--- config.mk ---
export PLATFORM = asap7
export DESIGN_NAME = version_reporter_flat
export DESIGN_NICKNAME = d
export VERILOG_FILES = /design/src/rtl/version_pkg.sv /design/src/rtl/version_report_pkg.sv /design/src/rtl/version_reporter_if.sv /design/src/rtl/version_report_timer.sv /design/src/rtl/version_reporter.sv /design/src/flat_wrapper.sv
export SDC_FILE = /design/constraint.sdc
export NUM_CORES = 1
export LEC_CHECK = 0
export BUFFER_PORTS_ARGS = -buffer_cell BUFx2_ASAP7_75t_R
export CORE_ASPECT_RATIO = 1.25
export CORE_MARGIN = 1
export CORE_UTILIZATION = 58
export CORNER = BC
export CTS_CLUSTER_SIZE = 10
export DETAILED_ROUTE_END_ITERATION = 10
export PLACE_DENSITY = 0.79
export SYNTH_ARGS = -nofsm -noshare
export SYNTH_HDL_FRONTEND = slang
export SYNTH_SLANG_ARGS = --single-unit
export TNS_END_PERCENT = 30
--- constraint.sdc ---
# times in ps, capacitances in fF
create_clock -name clk -period 350 [get_ports clk]
set_input_delay 87.5 -clock clk [delete_from_list [all_inputs] [get_ports clk]]
set_output_delay 87.5 -clock clk [all_outputs]
set_load 2 [all_outputs]
--- src/rtl/version_pkg.sv ---
// Build identity constants stamped at synthesis time.
// Date/time fields are BCD so they read naturally in a hex dump.
package version_pkg;

  localparam logic [7:0]  MAJOR  = 8'h00;
  localparam logic [7:0]  MINOR  = 8'h00;
  localparam logic [7:0]  PATCH  = 8'h00;
  localparam logic [7:0]  BUILD  = 8'h41;
  localparam logic [15:0] YEAR   = 16'h2025;
  localparam logic [7:0]  MONTH  = 8'h11;
  localparam logic [7:0]  DAY    = 8'h10;
  localparam logic [7:0]  HOUR   = 8'h11;
  localparam logic [7:0]  MINUTE = 8'h22;
  localparam logic [7:0]  SECOND = 8'h55;

endpackage

--- src/rtl/version_report_pkg.sv ---
// Frame layout, FSM state type and payload byte mapping for version_reporter.
package version_report_pkg;

  import version_pkg::*;

  localparam int unsigned C_FRAME_LEN = 13;
  localparam int unsigned C_IDX_W     = 4;
  localparam logic [7:0]  C_SOF       = 8'h56;
  localparam logic [C_IDX_W-1:0] C_LAST_PAYLOAD_IDX = 4'd11;

  typedef enum logic [1:0] {ST_IDLE, ST_SEND, ST_CKSUM} state_t;

  // Index 0 (SOF) and 12 (checksum) are produced by the FSM, not here.
  function automatic logic [7:0] payload_byte(input logic [C_IDX_W-1:0] idx);
    logic [7:0] b;
    case (idx)
      4'd1:    b = MAJOR;
      4'd2:    b = MINOR;
      4'd3:    b = PATCH;
      4'd4:    b = BUILD;
      4'd5:    b = YEAR[15:8];
      4'd6:    b = YEAR[7:0];
      4'd7:    b = MONTH;
      4'd8:    b = DAY;
      4'd9:    b = HOUR;
      4'd10:   b = MINUTE;
      4'd11:   b = SECOND;
      default: b = 8'h00;
    endcase
    return b;
  endfunction

endpackage

--- src/rtl/version_reporter_if.sv ---
// Valid/ready byte stream carrying the version report frame.
interface version_reporter_if;

  logic [7:0] m_data;
  logic       m_valid;
  logic       m_ready;
  logic       m_last;

  modport master (output m_data, output m_valid, output m_last, input m_ready);
  modport slave  (input m_data, input m_valid, input m_last, output m_ready);

endinterface

--- src/rtl/version_report_timer.sv ---
// Free-running 0..PERIOD_CYCLES-1 counter emitting a one-cycle tick on wrap.
// PERIOD_CYCLES=0 parks the counter at zero and never ticks.
module version_report_timer #(
  parameter logic [31:0] PERIOD_CYCLES = 32'd0
) (
  input  logic clk,
  input  logic rst,
  output logic o_tick
);

  localparam logic [31:0] C_TOP = (PERIOD_CYCLES == 32'd0) ? 32'd0 : PERIOD_CYCLES - 32'd1;
  localparam logic        C_EN  = (PERIOD_CYCLES != 32'd0);

  logic [31:0] r_count;
  logic        w_wrap;

  assign w_wrap = (r_count == C_TOP);

  always_ff @(posedge clk or posedge rst) begin
    if (rst) begin
      r_count <= '0;
    end else if (w_wrap) begin
      r_count <= '0;
    end else begin
      r_count <= r_count + 32'd1;
    end
  end

  assign o_tick = C_EN && w_wrap;

endmodule

--- src/rtl/version_reporter.sv ---
// Streams build-version constants as a 13-byte SOF/payload/checksum frame,
// on request or periodically, over a valid/ready byte interface.
module version_reporter
  import version_report_pkg::*;
#(
  parameter logic [31:0] PERIOD_CYCLES = 32'd0,
  parameter logic [7:0]  SOF_BYTE      = C_SOF
) (
  input  logic                      clk,
  input  logic                      rst,
  input  logic                      req,
  version_reporter_if.master        m_if,
  output logic                      busy,
  output logic [15:0]               frame_count
);

  state_t             r_state;
  state_t             w_state_next;
  logic [C_IDX_W-1:0] r_idx;
  logic [7:0]         r_cksum;
  logic               r_pending;
  logic [15:0]        r_frame_count;

  logic       w_tick;
  logic       w_trig;
  logic       w_start;
  logic       w_hs;
  logic       w_valid;
  logic       w_last;
  logic [7:0] w_data;

  version_report_timer #(
    .PERIOD_CYCLES (PERIOD_CYCLES)
  ) u_timer (
    .clk    (clk),
    .rst    (rst),
    .o_tick (w_tick)
  );

  // A timer tick and an external req in the same cycle collapse into one request.
  assign w_trig = req || w_tick;
  assign w_hs   = w_valid && m_if.m_ready;

  always_ff @(posedge clk or posedge rst) begin
    if (rst) begin
      r_state <= ST_IDLE;
    end else begin
      r_state <= w_state_next;
    end
  end

  always_comb begin
    w_state_next = r_state;
    w_start      = 1'b0;
    case (r_state)
      ST_IDLE: begin
        if (r_pending || w_trig) begin
          w_state_next = ST_SEND;
          w_start      = 1'b1;
        end
      end
      ST_SEND: begin
        if (w_hs && (r_idx == C_LAST_PAYLOAD_IDX)) begin
          w_state_next = ST_CKSUM;
        end
      end
      ST_CKSUM: begin
        // Chain straight into the next SOF so queued frames leave no gap.
        if (w_hs) begin
          if (r_pending || w_trig) begin
            w_state_next = ST_SEND;
            w_start      = 1'b1;
          end else begin
            w_state_next = ST_IDLE;
          end
        end
      end
      default: w_state_next = ST_IDLE;
    endcase
  end

  always_comb begin
    w_valid = 1'b0;
    w_last  = 1'b0;
    w_data  = 8'h00;
    case (r_state)
      ST_SEND: begin
        w_valid = 1'b1;
        w_data  = (r_idx == '0) ? SOF_BYTE : payload_byte(r_idx);
      end
      ST_CKSUM: begin
        w_valid = 1'b1;
        w_last  = 1'b1;
        w_data  = 8'h00 - r_cksum;
      end
      default: ;
    endcase
  end

  always_ff @(posedge clk or posedge rst) begin
    if (rst) begin
      r_idx         <= '0;
      r_cksum       <= '0;
      r_pending     <= 1'b0;
      r_frame_count <= '0;
    end else begin
      if (w_start) begin
        r_idx <= '0;
      end else if ((r_state == ST_SEND) && w_hs) begin
        r_idx <= r_idx + 4'd1;
      end

      if ((r_state == ST_SEND) && w_hs) begin
        r_cksum <= (r_idx == '0) ? 8'h00 : (r_cksum + payload_byte(r_idx));
      end

      if (w_start) begin
        r_pending <= 1'b0;
      end else if (w_trig && (r_state != ST_IDLE)) begin
        r_pending <= 1'b1;
      end

      if ((r_state == ST_CKSUM) && w_hs) begin
        r_frame_count <= r_frame_count + 16'd1;
      end
    end
  end

  assign m_if.m_valid = w_valid;
  assign m_if.m_last  = w_last;
  assign m_if.m_data  = w_data;
  assign busy         = (r_state != ST_IDLE) || r_pending;
  assign frame_count  = r_frame_count;

endmodule

--- src/flat_wrapper.sv ---
// flat-port wrapper written by rule: the top's interface ports become plain ports
module version_reporter_flat import version_report_pkg::*;
#(
  parameter logic [31:0] PERIOD_CYCLES = 32'd0,
  parameter logic [7:0]  SOF_BYTE      = C_SOF
)
  (clk, rst, req, busy, frame_count, m_if_m_data, m_if_m_valid, m_if_m_last, m_if_m_ready);
  version_reporter_if m_if_i ();
  input  logic clk;
  input  logic rst;
  input  logic req;
  output logic busy;
  output logic [15:0] frame_count;
  output wire logic [$bits(m_if_i.m_data)-1:0] m_if_m_data;
  output wire logic [$bits(m_if_i.m_valid)-1:0] m_if_m_valid;
  output wire logic [$bits(m_if_i.m_last)-1:0] m_if_m_last;
  input wire logic [$bits(m_if_i.m_ready)-1:0] m_if_m_ready;
  assign m_if_m_data = m_if_i.m_data;
  assign m_if_m_valid = m_if_i.m_valid;
  assign m_if_m_last = m_if_i.m_last;
  assign m_if_i.m_ready = m_if_m_ready;
  version_reporter #(.PERIOD_CYCLES(PERIOD_CYCLES), .SOF_BYTE(SOF_BYTE)) u_core (.clk(clk), .rst(rst), .req(req), .m_if(m_if_i), .busy(busy), .frame_count(frame_count));
endmodule
Yosys cells after proc, flatten, opt, wreduce, memory -nomap -nowiden --
Memory sizes are Yosys's and may differ from the RTL's. Cells that the tools add are included.
Storage, ports and cells: output and inout port bits 27, word-level logic and storage cells 49, register bits after elaboration 31, RAM bits 0, memories 2, bits in read-only memories 192, bits in latches 0, input bits 4
Memory list:
- (no name shown) | depth 16, bits a word 6, read ports 1, clocked after memory_dff 0, write ports 0, RTL line version_report_pkg.sv:16 | case (idx)
- (no name shown) | depth 16, bits a word 6, read ports 1, clocked after memory_dff 0, write ports 0, RTL line version_report_pkg.sv:16
Operators by class: bitwise logic cells 0, eq/ne operators 6, add/sub/neg operators 4, muxes and demuxes 18, magnitude comparators 0, multiply operators 0, div/mod/pow operators 0, reduce and logical (&&, ||, !) cells 14, shifts and indexed selects 0
Operators with widths (count):
- 8-bit two-way mux | 3
- 16-bit by 1-bit adder with 16-bit output, second input constant | 1
- 8-bit case mux with 2 select lines | 1
- 8-bit adder | 1
- 4-bit two-way mux | 2
- 1-bit by 8-bit subtractor with 8-bit output, first input constant | 1
- 1-bit two-way mux | 7
- 2-bit two-way mux | 3
- 2-bit by 1-bit inequality test with 1-bit output, second input constant | 3
- 2-bit case mux with 3 select lines | 1
- 2-bit nonzero test | 3
- 1-bit logical AND | 5
- 4-bit by 1-bit adder with 4-bit output, second input constant | 1
- 4-bit equality test, second input constant | 1
- 4-bit zero test | 1
- 3-bit AND reduction | 1
- 2-bit by 1-bit equality test with 1-bit output, second input constant | 1
- 2-bit equality test, second input constant | 1
- 2-bit zero test | 1
- 1-bit logical OR | 2
- 1-bit case mux with 2 select lines | 1
- 2-bit OR reduction | 1

Logic depth before layout (Yosys ltp) --
Gate-level depths: netlist of run 1.
depth after elaboration 8, depth in mapped cells 11, mapped depth without buffers 11

Cells and area by module --
From an unflattened synthesis of run 1, not the netlist that was laid out.
Unflattened totals: cells, all modules 250, area, all modules 33.024 um^2
Modules (own cells, without submodules):
- version_reporter | instances 1, area an instance 32.907 um^2, cells an instance 248, sequential area each 11.751 um^2
- version_report_timer | instances 1, area an instance 0.117 um^2, cells an instance 2, sequential area each 0.000 um^2

Worst setup path before layout of run 1 --
Ideal clock, no wire load.
path kind input -> register, start point input port m_if_m_ready, end point register u_core.r_frame_count[15] (netlist: u_core.frame_count[15]), library setup time 15.3 ps, path buffers 0, arrival 279.3 ps, stages 7, data required time 334.7 ps, slack 55.4 ps, cells stage by stage INVx1 -> OR3x1 -> OR5x1 -> OR4x1 -> OR4x1 -> OR3x1 -> XNOR2x1
On the way: longest elaborated chain between the ends 2
Ends and longest elaborated chain:
- start, declared | RTL line flat_wrapper.sv:17 | input wire logic [$bits(m_if_i.m_ready)-1:0] m_if_m_ready;
- 1-bit logical AND | RTL line version_reporter.sv:42 | assign w_hs = w_valid && m_if.m_ready;
- 1-bit logical AND | RTL line version_reporter.sv:123 | if ((r_state == ST_CKSUM) && w_hs) begin
- end signal, assigned | RTL line version_reporter.sv:124 | r_frame_count <= r_frame_count + 16'd1;
- end, declared | RTL line version_reporter.sv:22 | logic [15:0] r_frame_count;
No other way between the ends. A chain may end at the register's enable or synchronous reset.

Final worst setup path of run 1 --
start point register u_core.r_idx[3], end point output port m_if_m_data[5]
On the way: longest elaborated chain between the ends 3, elaborated cells on any way between the ends 4, classes of those cells mux (2); reduce/logical (1); memory (1)
Ends and longest elaborated chain:
- start, declared | RTL line version_reporter.sv:19 | logic [C_IDX_W-1:0] r_idx;
- start signal, assigned | RTL line version_reporter.sv:110 | r_idx <= r_idx + 4'd1;
- memory read 16 x 6 bit / 4-bit zero test (equally long branches)
- 8-bit two-way mux * | RTL line version_reporter.sv:89 | w_data = (r_idx == '0) ? SOF_BYTE : payload_byte(r_idx);
- 8-bit case mux with 2 select lines * | RTL line version_reporter.sv:86 | case (r_state)
- end, declared | RTL line flat_wrapper.sv:14 | output wire logic [$bits(m_if_i.m_data)-1:0] m_if_m_data;
Mark *: on every way between the ends. The rest lies on a longest branch, timed or not.

==> impl_summary.log, run 1 <==
[metrics] run status: finished, final reports clean
[metrics] clock slew at reported path FFs: between 20 and 30 ps
[metrics] height of the die: 10.6 um
[metrics] Pre-antenna DRT Iters: 2
[metrics] insertion delay to the later sink of the worst-skew pair: 39 ps
[metrics] share of total power consumed by net switching: 0.437
[metrics] DRC marker count from the first detailed-route iteration: 70
[metrics] critical path capture point type: primary output
[metrics] Top delay family on crit path: simple AND/OR/NAND/NOR gates
[metrics] Netlist Area Pre-Place: ~34 sq um
[metrics] grt total ovfl: 0
[metrics] ratio of routed vias to standard cells: approximately 6.5
[metrics] final count of negative-setup-slack endpoints: 0
[metrics] number of antenna cells inserted: 0
[metrics] I/O pin count: 31
[metrics] power dissipated by switching net loads: around 0.4 mW
[metrics] cell-internal power: 0.504 mW
[metrics] maximum clock frequency: 2960 MHz
[metrics] final number of hold-violating endpoints: 0
[metrics] Mapped Cells: 251
[metrics] headroom to the max-slew limit: 0.390
[metrics] placed instance area: between 30 and 40 sq um
[metrics] wire length per cell: roughly 1.7 um
[metrics] number of cells in the finished layout apart from fillers: approximately 380
[metrics] Placed Instances: about 370
[metrics] effective utilization at floorplan: 0.597
[metrics] aggregate routed wire length: about 620 um
[metrics] post-CTS setup-driven buffer insertion count: 0
[metrics] die footprint: between 90 and 100 sq um
[metrics] Gate power share: 0.641
[metrics] number of clock buffers inserted by TritonCTS: 5
[metrics] worst min-delay path class: flip-flop to flip-flop
[metrics] CP Launch Type: flip-flop
[metrics] PwrDens: roughly 23,000 mW/mm^2
[metrics] maximum count of clock buffers along a single path: 2
[metrics] net count of the finished layout: ~320
[metrics] critical path's most frequent cell: INVx1
[metrics] CORE AREA: approximately 57 sq um
[metrics] transition time of the tightest slew-check pin: between 150 and 200 ps
[metrics] post-detailed-route count of antenna-violating nets: 0
[metrics] cell-by-cell listing of the critical path: INVx1 -> AND4x1 -> NOR2x1 -> INVx1 -> AO22x1 -> BUFx2
[metrics] global-route wire length before repair: 1.03 mm
[metrics] setup skew after layout: 3.65 ps
[metrics] share of the clock period used by the worst path after layout: 0.964
[metrics] sequential fraction of the synthesis area: 0.345
[metrics] post-synthesis register bit count: 31
[metrics] clock tree from TritonCTS: built
[metrics] maximum number of pins on one net before global-route repair: 32
[metrics] clock power share: 0.107
[metrics] GR Util All Layers: 0.0856
[metrics] Final Core Density: 0.698
[metrics] Flop pwr share: 0.252
[metrics] area growth from synthesis to layout: 16.8%
[metrics] CTS H-tree depth: 2
[metrics] overall die width: a little under 9 um
[metrics] hold-fix buffers at CTS: 0
[metrics] final-layout setup total negative slack: 0 ps
[metrics] LEAKAGE: around 21 nW
[metrics] unique cell type count in the Yosys netlist: 36
[metrics] count of instances resized after the clock tree is built: 0
[metrics] root buf cell: BUFx2
[metrics] design area: roughly 40 sq um
[metrics] routability congestion estimate: 0.535
[metrics] FP Rows: 31
[metrics] reported max-cap violation count: 0
[metrics] time the final worst path needs with I/O delays and setup: ~340 ps
[metrics] fillcell total: 304
[metrics] yosys synthesis warning count: 1
[metrics] peak ir drop on the vdd network: around 4.7 mV
[metrics] delay of the slowest cell on the worst path: around 60 ps
[metrics] CTS Sinks: 31
[metrics] average instance area after synthesis: between 0.1 and 0.15 sq um
[metrics] share of cells above drive strength 1: 0.367
[metrics] buffer and inverter count on the worst path: 3
[metrics] Max FO, Critical Path: 7
[metrics] max-slew violation count: 0
[metrics] buffers added on ports: 30
[metrics] arrival time at the worst endpoint: between 200 and 250 ps
[metrics] crit path kind: flip-flop to primary output
[metrics] data required time at the worst endpoint: between 200 and 300 ps
[metrics] Slowest cell on crit path: DFFASRHQNx1
[metrics] half-perimeter wire length of the detailed placement result: 471 um
[metrics] total number of vias: about 2,400
[metrics] vias in the first global route: roughly 2,200
[metrics] RSZ-0062 raised after global routing: false
[metrics] number of design rule violations left after detail routing: 0
[flip-flops by register name, summed over array words and instances, names as in the netlist]
name	count
u_core.r_state	2
u_core.frame_count	16
u_core.r_cksum	8
u_core.r_idx	4
u_core.r_pending	1
[synth_stat cells]
cell | count | area, sq um
OR3x1 | 14 | 1.22
AO211x2 | 3 | 0.700
NAND3x1 | 1 | 0.160
FAx1 | 1 | 0.204
OA221x2 | 1 | 0.233
AO21x1 | 18 | 1.57
OA31x2 | 1 | 0.219
AND3x1 | 12 | 1.05
XOR2x2 | 3 | 0.481
AOI21x1 | 1 | 0.117
AO32x1 | 4 | 0.467
AOI221x1 | 2 | 0.408
OR5x1 | 1 | 0.117
AND2x2 | 19 | 1.66
AO221x1 | 5 | 0.729
XNOR2x2 | 18 | 2.89
AOI211x1 | 3 | 0.525
OA21x2 | 9 | 0.919
INVx1 | 34 | 1.49
AND4x1 | 2 | 0.204
NOR2x1 | 6 | 0.525
OR2x2 | 9 | 0.787
INVx2 | 1 | 0.0583
XNOR2x1 | 1 | 0.175
OR4x1 | 7 | 0.714
OAI21x1 | 11 | 1.28
OA22x2 | 1 | 0.146
AO31x2 | 2 | 0.467
TIEHIx1 | 1 | 0.0437
NAND2x1 | 10 | 0.875
DFFASRHQNx1 | 31 | 11.8
BUFx2 | 11 | 0.802
OAI22x1 | 2 | 0.292
MAJx2 | 1 | 0.131
OA211x2 | 4 | 0.467
AO22x1 | 1 | 0.131
[stage by stage]
stage          hold slack [ps]  power (mW)  worst slack (ps)
6_report                  42.6       0.895              12.7
2_1_floorplan             45.2       0.734              55.4
5_1_grt                   44.9       0.929              2.62
3_5_place_dp              43.1       0.801              29.5
3_3_place_gp              41.8       0.798              32.2
4_1_cts                   43.3       0.896              13.2
[cells by family after synthesis]
logic type,Yosys count,synth area share
fa+ha+maj,2,0.00986
buf+inv,46,0.0690
compound gates,68,0.255
other cells,1,0.00129
xor+xnor,22,0.104
flops,31,0.345
simple gates,81,0.215
[power groups by stage]
stage	registers [mW]	clock network [mW]	logic, mW
2_1_floorplan	0.199	0	0.535
3_3_place_gp	0.229	0	0.569
3_5_place_dp	0.229	0	0.572
4_1_cts	0.225	0.0968	0.574
5_1_grt	0.229	0.101	0.599
6_report	0.225	0.0955	0.574
[final timing paths]
check                                  startpoint                      to  cells past startpoint  slack [ps]
max                               u_core.r_idx[3]          m_if_m_data[5]                      6          13
min                        u_core.frame_count[15]  u_core.frame_count[15]                      2          43
max reg2reg                       u_core.r_idx[3]       u_core.r_cksum[6]                     11          43
min reg2reg                u_core.frame_count[15]  u_core.frame_count[15]                      2          43
max in group asynchronous                     rst       u_core.r_cksum[5]                      2         223
min in group asynchronous                     rst       u_core.r_state[0]                      2          96
[layout make-up]
| cell class | instances | area, sq um | area share |
|---|---|---|---|
| Clock buffer | 6 | 0.598 | 0.0150 |
| Clock inverter | 2 | 0.175 | 0.00440 |
| Inverter | 35 | 1.55 | 0.0389 |
| Multi-Input combinational cell | 173 | 19.9 | 0.500 |
| Sequential cell | 31 | 11.8 | 0.296 |
| Tap cell | 62 | 1.81 | 0.0455 |
| Tie cell | 31 | 1.36 | 0.0341 |
| Timing Repair Buffer | 35 | 2.62 | 0.0661 |
[per-layer routing]
layer | global-route usage | routed length, um
M2 | 0.178 | 215
M3 | 0.185 | 334
M4 | 0.0231 | 53
M5 | 0.0281 | 19
M6 | 0 | 0
M7 | 0 | 0
[cell usage in the layout (no fill, tap or decap), types with 2 or more instances in the layout]
cell type	count
AO221x1	5
BUFx3	5
OA21x2	9
OAI22x1	2
INVx1	34
NOR2x1	6
AND4x1	2
AO32x1	4
AO21x1	18
AO31x2	2
TIEHIx1	31
AND2x2	19
OR4x1	7
AOI221x1	2
BUFx2	35
AND3x1	12
AO211x2	3
OA211x2	4
DFFASRHQNx1	31
NAND2x1	10
OR2x2	9
AOI211x1	3
XOR2x2	3
OR3x1	14
XNOR2x2	18
OAI21x1	11
[worst register-to-register path: stages, from the launching register on]
cell	delay [ps]
DFFASRHQNx1	60
INVx1	29
AO211x2	25
AND2x2	21
NOR2x1	12
FAx1	34
OR3x1	19
AND3x1	22
NAND3x1	9
OA211x2	28
XNOR2x2	21
AO21x1	13
Note: power is estimated with default switching activity, not from simulation.
==> run 2: changes to the inputs <==
Settings changed: ABC_AREA from default to 1.
==> run 2 against run 1 <==
Clock skew down 0.30 ps. Total power down 45%. Clock-buffer cell count up 1. Critical path depth unchanged. Synthesized cell count up 10%. Area after synthesis up 1.7%. Register-to-register slack better by 65 ps.
==> impl_summary.log, run 2 <==
[metrics] run status: finished, final reports clean
[metrics] largest area contributor in the synthesized netlist: DFFASRHQNx1
[metrics] Netlist Area Pre-Place: 34.6 sq um (+1.7%)
[metrics] peak ir drop on the vdd network: 2.71 mV (-43%)
[metrics] vias in the first global route: 2,340 (+4.8%)
[metrics] Gate power share: 0.521 (-0.120)
[metrics] half-perimeter wire length of the detailed placement result: 484 um (+2.7%)
[metrics] sequential fraction of the synthesis area: 0.340 (-0.00568)
[metrics] average instance area after synthesis: 0.125 sq um (-7.9%)
[metrics] Pre-antenna DRT Iters: 3 (+1)
[metrics] root buf cell: BUFx2
[metrics] share of the clock period used by the worst path after layout: 0.914 (-0.0494)
[metrics] max-slew violation count: 0 (unchanged)
[metrics] height of the die: 10.6 um (+0.68%)
[metrics] final count of negative-setup-slack endpoints: 0 (unchanged)
[metrics] Yosys top cell area share: 0.340 (-0.00568)
[metrics] crit path kind: flip-flop to primary output
[metrics] reported max-cap violation count: 0 (unchanged)
[metrics] yosys synthesis warning count: 1 (unchanged)
[metrics] post-detailed-route count of antenna-violating nets: 0 (unchanged)
[metrics] setup skew after layout: 3.36 ps (-0.296 ps)
[metrics] most common library cell in the layout ignoring fill and taps: INVx1
[metrics] headroom to the max-slew limit: 0.394 (+0.00463)
[metrics] placed instance area: 39.3 sq um (+0.90%)
[metrics] count of instances resized after the clock tree is built: 0 (unchanged)
[metrics] area growth from synthesis to layout: 16.1%
[metrics] number of antenna cells inserted: 0 (unchanged)
[metrics] DRC marker count from the first detailed-route iteration: 27 (-61%)
[metrics] CTS Sinks: 31 (unchanged)
[metrics] Largest register FFs: 16 (unchanged)
[metrics] cell-internal power: 0.274 mW (-46%)
[metrics] final-layout setup total negative slack: 0 ps (unchanged)
[metrics] clock slew at reported path FFs: 22 ps (-4 ps)
[metrics] worst min-delay path class: flip-flop to flip-flop
[metrics] number of design rule violations left after detail routing: 0 (unchanged)
[metrics] ranking of synthesized cells by area: DFFASRHQNx1, NOR2x1, XOR2x2, NAND2x1, INVx1
[metrics] share of cells above drive strength 1: 0.265 (-0.102)
[metrics] hold-fix buffers at CTS: 0 (unchanged)
[metrics] dominant cell by count in the synthesized netlist: INVx1
[metrics] power dissipated by switching net loads: 0.217 mW (-44%)
[metrics] time the final worst path needs with I/O delays and setup: 320 ps (-17.3 ps)
[metrics] maximum number of pins on one net before global-route repair: 32 (unchanged)
[metrics] PwrDens: 12,200 mW/mm^2 (-46%)
[metrics] design area: 40.2 sq um (+1.1%)
[metrics] CORE AREA: 57.4 sq um (+0.79%)
[metrics] transition time of the tightest slew-check pin: 194 ps (-1.48 ps)
[metrics] GR Util All Layers: 0.0851 (-0.000530)
[metrics] total number of vias: 2,422 (-0.86%)
[metrics] commonest non-fill, non-tap cells in the layout: INVx1, BUFx2, NOR2x1
[metrics] CP Launch Type: flip-flop
[metrics] maximum count of clock buffers along a single path: 2 (unchanged)
[metrics] insertion delay to the later sink of the worst-skew pair: 38 ps (about the same)
[metrics] Mapped Cells: 277 (+10%)
[metrics] Placed Instances: 393 (+7.1%)
[metrics] final number of hold-violating endpoints: 0 (unchanged)
[metrics] Max FO, Critical Path: 9 (+2)
[metrics] number of clock buffers inserted by TritonCTS: 5 (unchanged)
[metrics] net count of the finished layout: 343 (+8.2%)
[metrics] unique cell type count in the Yosys netlist: 33 (-8.3%)
[metrics] routability congestion estimate: 0.529 (-1.2%)
[metrics] RSZ-0062 raised after global routing: false
[metrics] Most used DFF post-synth: DFFASRHQNx1
[metrics] overall die width: 8.91 um (+0.64%)
[metrics] post-synthesis register bit count: 31 (unchanged)
[metrics] buffers added on ports: 30 (unchanged)
[metrics] clock tree from TritonCTS: built
[metrics] power consumption: 0.491 mW (-45%)
[metrics] FP Rows: 31 (unchanged)
[metrics] post-CTS setup-driven buffer insertion count: 0 (unchanged)
[metrics] worst setup slack before clock tree synthesis: 74.0 ps (+44.5 ps)
[metrics] share of synthesized registers carrying an async set or reset: 1.00 (unchanged)
[metrics] effective utilization at floorplan: 0.602 (+0.00521)
[metrics] Flop pwr share: 0.276 (+0.024)
[metrics] min setup slack post-route: 29.9 ps (+17.3 ps)
[metrics] number of cells in the finished layout apart from fillers: 401 (+6.9%)
[metrics] I/O pin count: 31 (unchanged)
[metrics] maximum clock frequency: 3120 MHz (+5.4%)
[metrics] CTS H-tree depth: 2 (unchanged)
[metrics] data required time at the worst endpoint: 263 ps (about the same)
[metrics] critical path capture point type: primary output
[metrics] aggregate routed wire length: 608 um (-2.4%)
[metrics] arrival time at the worst endpoint: 233 ps (-17 ps)
[metrics] ratio of routed vias to standard cells: 6.04 (-7.3%)
[metrics] die footprint: 94.7 sq um (+1.3%)
[metrics] hold slack: 49.3 ps (+6.78 ps)
[metrics] global-route wire length before repair: 1.03 mm (about the same)
[metrics] most frequent cells after synthesis: INVx1, NOR2x1, DFFASRHQNx1, NAND2x1, AO21x1
[metrics] LEAKAGE: 22.2 nW (+3.8%)
[metrics] clock power share: 0.203 (+0.096)
[metrics] Final Core Density: 0.700 (+0.00187)
[metrics] share of total power consumed by net switching: 0.442 (+0.00508)
[metrics] grt total ovfl: 0 (unchanged)
[metrics] wire length per cell: 1.52 um (-8.7%)
run 2: changes by cell type in the layout (fill, tap and decap cells not counted), moves of 14 or more:
cell and delta:
XNOR2x2 -18, INVx1 +15, XOR2x2 +14, OR3x1 -14
NOR2x1 +27, NAND2x1 +16
run 2: routing by layer:
metal | up-vias | wire length [um] | global-route usage | part of all wire
M7 | - | 0 | 0 | 0
M2 | 1317 | 201 | 0.170 | 0.33
M1 | 964 | - | - | -
M4 | 21 | 54 | 0.0237 | 0.089
M6 | 0 | 0 | 0 | 0
M5 | 0 | 20 | 0.0254 | 0.033
M3 | 120 | 331 | 0.191 | 0.54
run 2: logic make-up (layout without fill, tap and decap cells):
group	count (synthesis)	after routing	share of synthesized area
simple gates	103	103	0.286
fa+ha+maj	1	1	0.00590
compound gates	63	63	0.197
other cells	1	31	0.00126
flops	31	31	0.340
buf+inv	61	93	0.0915
xor+xnor	17	17	0.0788
run 2: path summary, 6_finish.rpt:
path                                    from  slack [ps]  depth (start not counted)                      to
max                          u_core.r_idx[0]          30                          6          m_if_m_data[5]
min                        u_core.r_cksum[1]          49                          1       u_core.r_cksum[1]
max reg2reg                  u_core.r_idx[2]         109                         11       u_core.r_cksum[6]
min reg2reg                u_core.r_cksum[1]          49                          1       u_core.r_cksum[1]
max in group asynchronous                rst         224                          2       u_core.r_cksum[5]
min in group asynchronous                rst          94                          2  u_core.frame_count[12]
run 2: cell type report:
cell class,count,area (sq um)
Multi-Input combinational cell,184,19.6
Fill cell,329,17.2
Clock inverter,1,0.0729
Inverter,54,2.49
Sequential cell,31,11.8
Timing Repair Buffer,31,2.27
Clock buffer,7,0.773
Tap cell,62,1.81
Tie cell,31,1.36
run 2: power by group through the flow:
stage | clock network [mW] | registers (mW) | logic (mW)
finish | 0.0996 | 0.135 | 0.256
global route | 0.106 | 0.137 | 0.268
CTS | 0.101 | 0.136 | 0.257
detailed placement | 0 | 0.139 | 0.256
global placement | 0 | 0.138 | 0.255
floorplan | 0 | 0.126 | 0.236
run 2: critical path: stages, from the launching register on:
cell and delay (ps):
DFFASRHQNx1 73, NAND2x2 33, NOR2x2 24, AOI21x1 18, INVx1 7, AO32x1 22
BUFx2 16
==> run 3: changes to the inputs <==
Settings changed: CORE_UTILIZATION 58 to 53, PLACE_DENSITY 0.79 to 0.76.
Clock period 350 ps to 290 ps, I/O delays scaled along.
==> run 3 against run 2 <==
Critical path depth increased by 2. Routed wire length grew 4.4%. Sequential power rose by 9%. Utilization is 4.6 points lower. Register-to-register slack lost 52 ps. Global-route usage down 0.48 points.
==> impl_summary.log, run 3 (synthesis gave the netlist of run 2 again) <==
[metrics] maximum count of clock buffers along a single path: 2 (unchanged)
[metrics] buffers added on ports: 30 (unchanged)
[metrics] worst setup slack before clock tree synthesis: 29.2 ps (-44.8 ps)
[metrics] run status: finished, final reports clean
[metrics] LEAKAGE: 24.5 nW (+10%)
[metrics] number of antenna cells inserted: 0 (unchanged)
[metrics] headroom to the max-slew limit: 0.645 (+0.251)
[metrics] hold slack: 52.6 ps (+3.25 ps)
[metrics] vias in the first global route: 2,400 (+2.6%)
[metrics] number of clock buffers inserted by TritonCTS: 5 (unchanged)
[metrics] effective utilization at floorplan: 0.540 (-0.0621)
[metrics] maximum clock frequency: 3540 MHz
[metrics] Largest register FFs: 16 (unchanged)
[metrics] net count of the finished layout: 358 (+4.4%)
[metrics] final number of hold-violating endpoints: 0 (unchanged)
[metrics] R2R depth: 8 (-3)
[metrics] worst min-delay path class: flip-flop to flip-flop
[metrics] reported max-cap violation count: 0 (unchanged)
[metrics] root buf cell: BUFx2
[metrics] PwrDens: 15,000 mW/mm^2 (+23%)
[metrics] insertion delay to the later sink of the worst-skew pair: 37 ps (about the same)
[metrics] maximum number of pins on one net before global-route repair: 19 (-41%)
[metrics] overall die width: 9.23 um (+3.6%)
[metrics] data required time at the worst endpoint: 218 ps (-45 ps)
[metrics] final-layout setup total negative slack: 0 ps (unchanged)
[metrics] clock tree from TritonCTS: built
[metrics] RSZ-0062 raised after global routing: true
[metrics] transition time of the tightest slew-check pin: 114 ps (-80.2 ps)
[metrics] area of combinational cells with multiple inputs: 19.7 sq um (+0.59%)
[metrics] Max FO, Critical Path: 7 (-2)
[metrics] arrival time at the worst endpoint: 210 ps (-22 ps)
[metrics] wire length per cell: 1.52 um (about the same)
[metrics] die footprint: 102 sq um (+7.5%)
[metrics] final count of negative-setup-slack endpoints: 0 (unchanged)
[metrics] aggregate routed wire length: 635 um (+4.4%)
[metrics] half-perimeter wire length of the detailed placement result: 501 um (+3.7%)
[metrics] post-detailed-route count of antenna-violating nets: 0 (unchanged)
[metrics] crit path kind: flip-flop to primary output
[metrics] FP Rows: 33 (+6.5%)
[metrics] CP Launch Type: flip-flop
[metrics] combined flip-flop and latch cell area: 11.8 sq um (unchanged)
[metrics] ratio of routed vias to standard cells: 6.01 (-0.46%)
[metrics] CORE AREA: 64.0 sq um (+11%)
[metrics] global-route wire length before repair: 1.07 mm (+4.2%)
[metrics] share of cells above drive strength 1: 0.297 (+0.0320)
[metrics] area growth from synthesis to layout: 20.9%
[metrics] Pre-antenna DRT Iters: 2 (-1)
[metrics] most common library cell in the layout ignoring fill and taps: INVx1
[metrics] GR Util All Layers: 0.0802 (-0.00481)
[metrics] setup skew after layout: 3.79 ps (+0.432 ps)
[metrics] CTS Sinks: 31 (unchanged)
[metrics] commonest non-fill, non-tap cells in the layout: INVx1, BUFx2, NOR2x1
[metrics] clock slew at reported path FFs: 23 ps (about the same)
[metrics] number of design rule violations left after detail routing: 0 (unchanged)
[metrics] Worst Hold Path Cells: 2 (+1)
[metrics] min setup slack post-route: 7.29 ps (-22.7 ps)
[metrics] fillcell total: 371 (+13%)
[metrics] routability congestion estimate: 0.544 (+2.8%)
[metrics] peak ir drop on the vdd network: 3.30 mV (+22%)
[metrics] height of the die: 11.0 um (+3.7%)
[metrics] I/O pin count: 31 (unchanged)
[metrics] hold-fix buffers at CTS: 0 (unchanged)
[metrics] grt total ovfl: 0 (unchanged)
[metrics] share of the clock period used by the worst path after layout: 0.975
[metrics] max-slew violation count: 0 (unchanged)
[metrics] time the final worst path needs with I/O delays and setup: between 200 and 300 ps
[metrics] DRC marker count from the first detailed-route iteration: 48 (+78%)
[metrics] CTS H-tree depth: 2 (unchanged)
[metrics] total number of vias: 2,519 (+4.0%)
[metrics] critical path capture point type: primary output
-- run 3: power breakdown --
part,total [mW],switching (mW),internal [mW]
clock network,0.118,0.0557,0.0618
registers,0.147,0.0152,0.131
logic,0.364,0.200,0.164
total,0.628,0.271,0.357
-- run 3: worst max-delay path, cell delays in order (launching register included) --
cell and delay, ps:
DFFASRHQNx1 45, BUFx6f 18, INVx5 7, NAND2x2 15, NOR2x2 21, AOI21x1 18
INVx1 7, AO32x1 22, BUFx2 16
-- run 3: final timing paths --
path	to	startpoint	slack (ps)
worst min-delay path	u_core.r_cksum[1]	u_core.r_cksum[1]	53
worst min register to register	u_core.r_cksum[1]	u_core.r_cksum[1]	53
min in group asynchronous	u_core.frame_count[6]	rst	60
worst max-delay path	m_if_m_data[5]	u_core.r_idx[1]	7
max in group asynchronous	u_core.r_cksum[0]	rst	167
worst max register to register	u_core.frame_count[7]	u_core.r_state[0]	57
-- run 3: layout make-up --
class | count | share of cell area
inverter | 54 | 0.0596
clock buffer | 7 | 0.0185
timing repair buffer | 46 | 0.0900
multi-input combinational | 184 | 0.472
sequential | 31 | 0.281
tap | 66 | 0.0460
tie | 31 | 0.0324
-- run 3: per-layer routing --
metal	global-route usage	vias up	wire (um)
M4	0.0190	21	45
M6	0	0	0
M1	-	993	-
M5	0.0179	0	13
M7	0	-	0
M2	0.163	1386	227
M3	0.185	119	349
-- run 3: per-stage QoR --
step / cells / total power [mW] / cell area (sq um) / util
final: 419 / 0.628 / 41.8 / 0.653
after detailed placement: 401 / 0.481 / 39.8 / 0.622
after global routing: 419 / 0.649 / 41.8 / 0.653
after global placement: 401 / 0.480 / 39.8 / 0.622
after CTS: 415 / 0.615 / 41.4 / 0.647
after floorplan: 307 / 0.437 / 35.9 / -
-- run 3: repair_timing --
action                     in CTS  in global routing
setup buffers                   7                  4
resized for setup               1                  0
setup endpoints to repair       6                  4
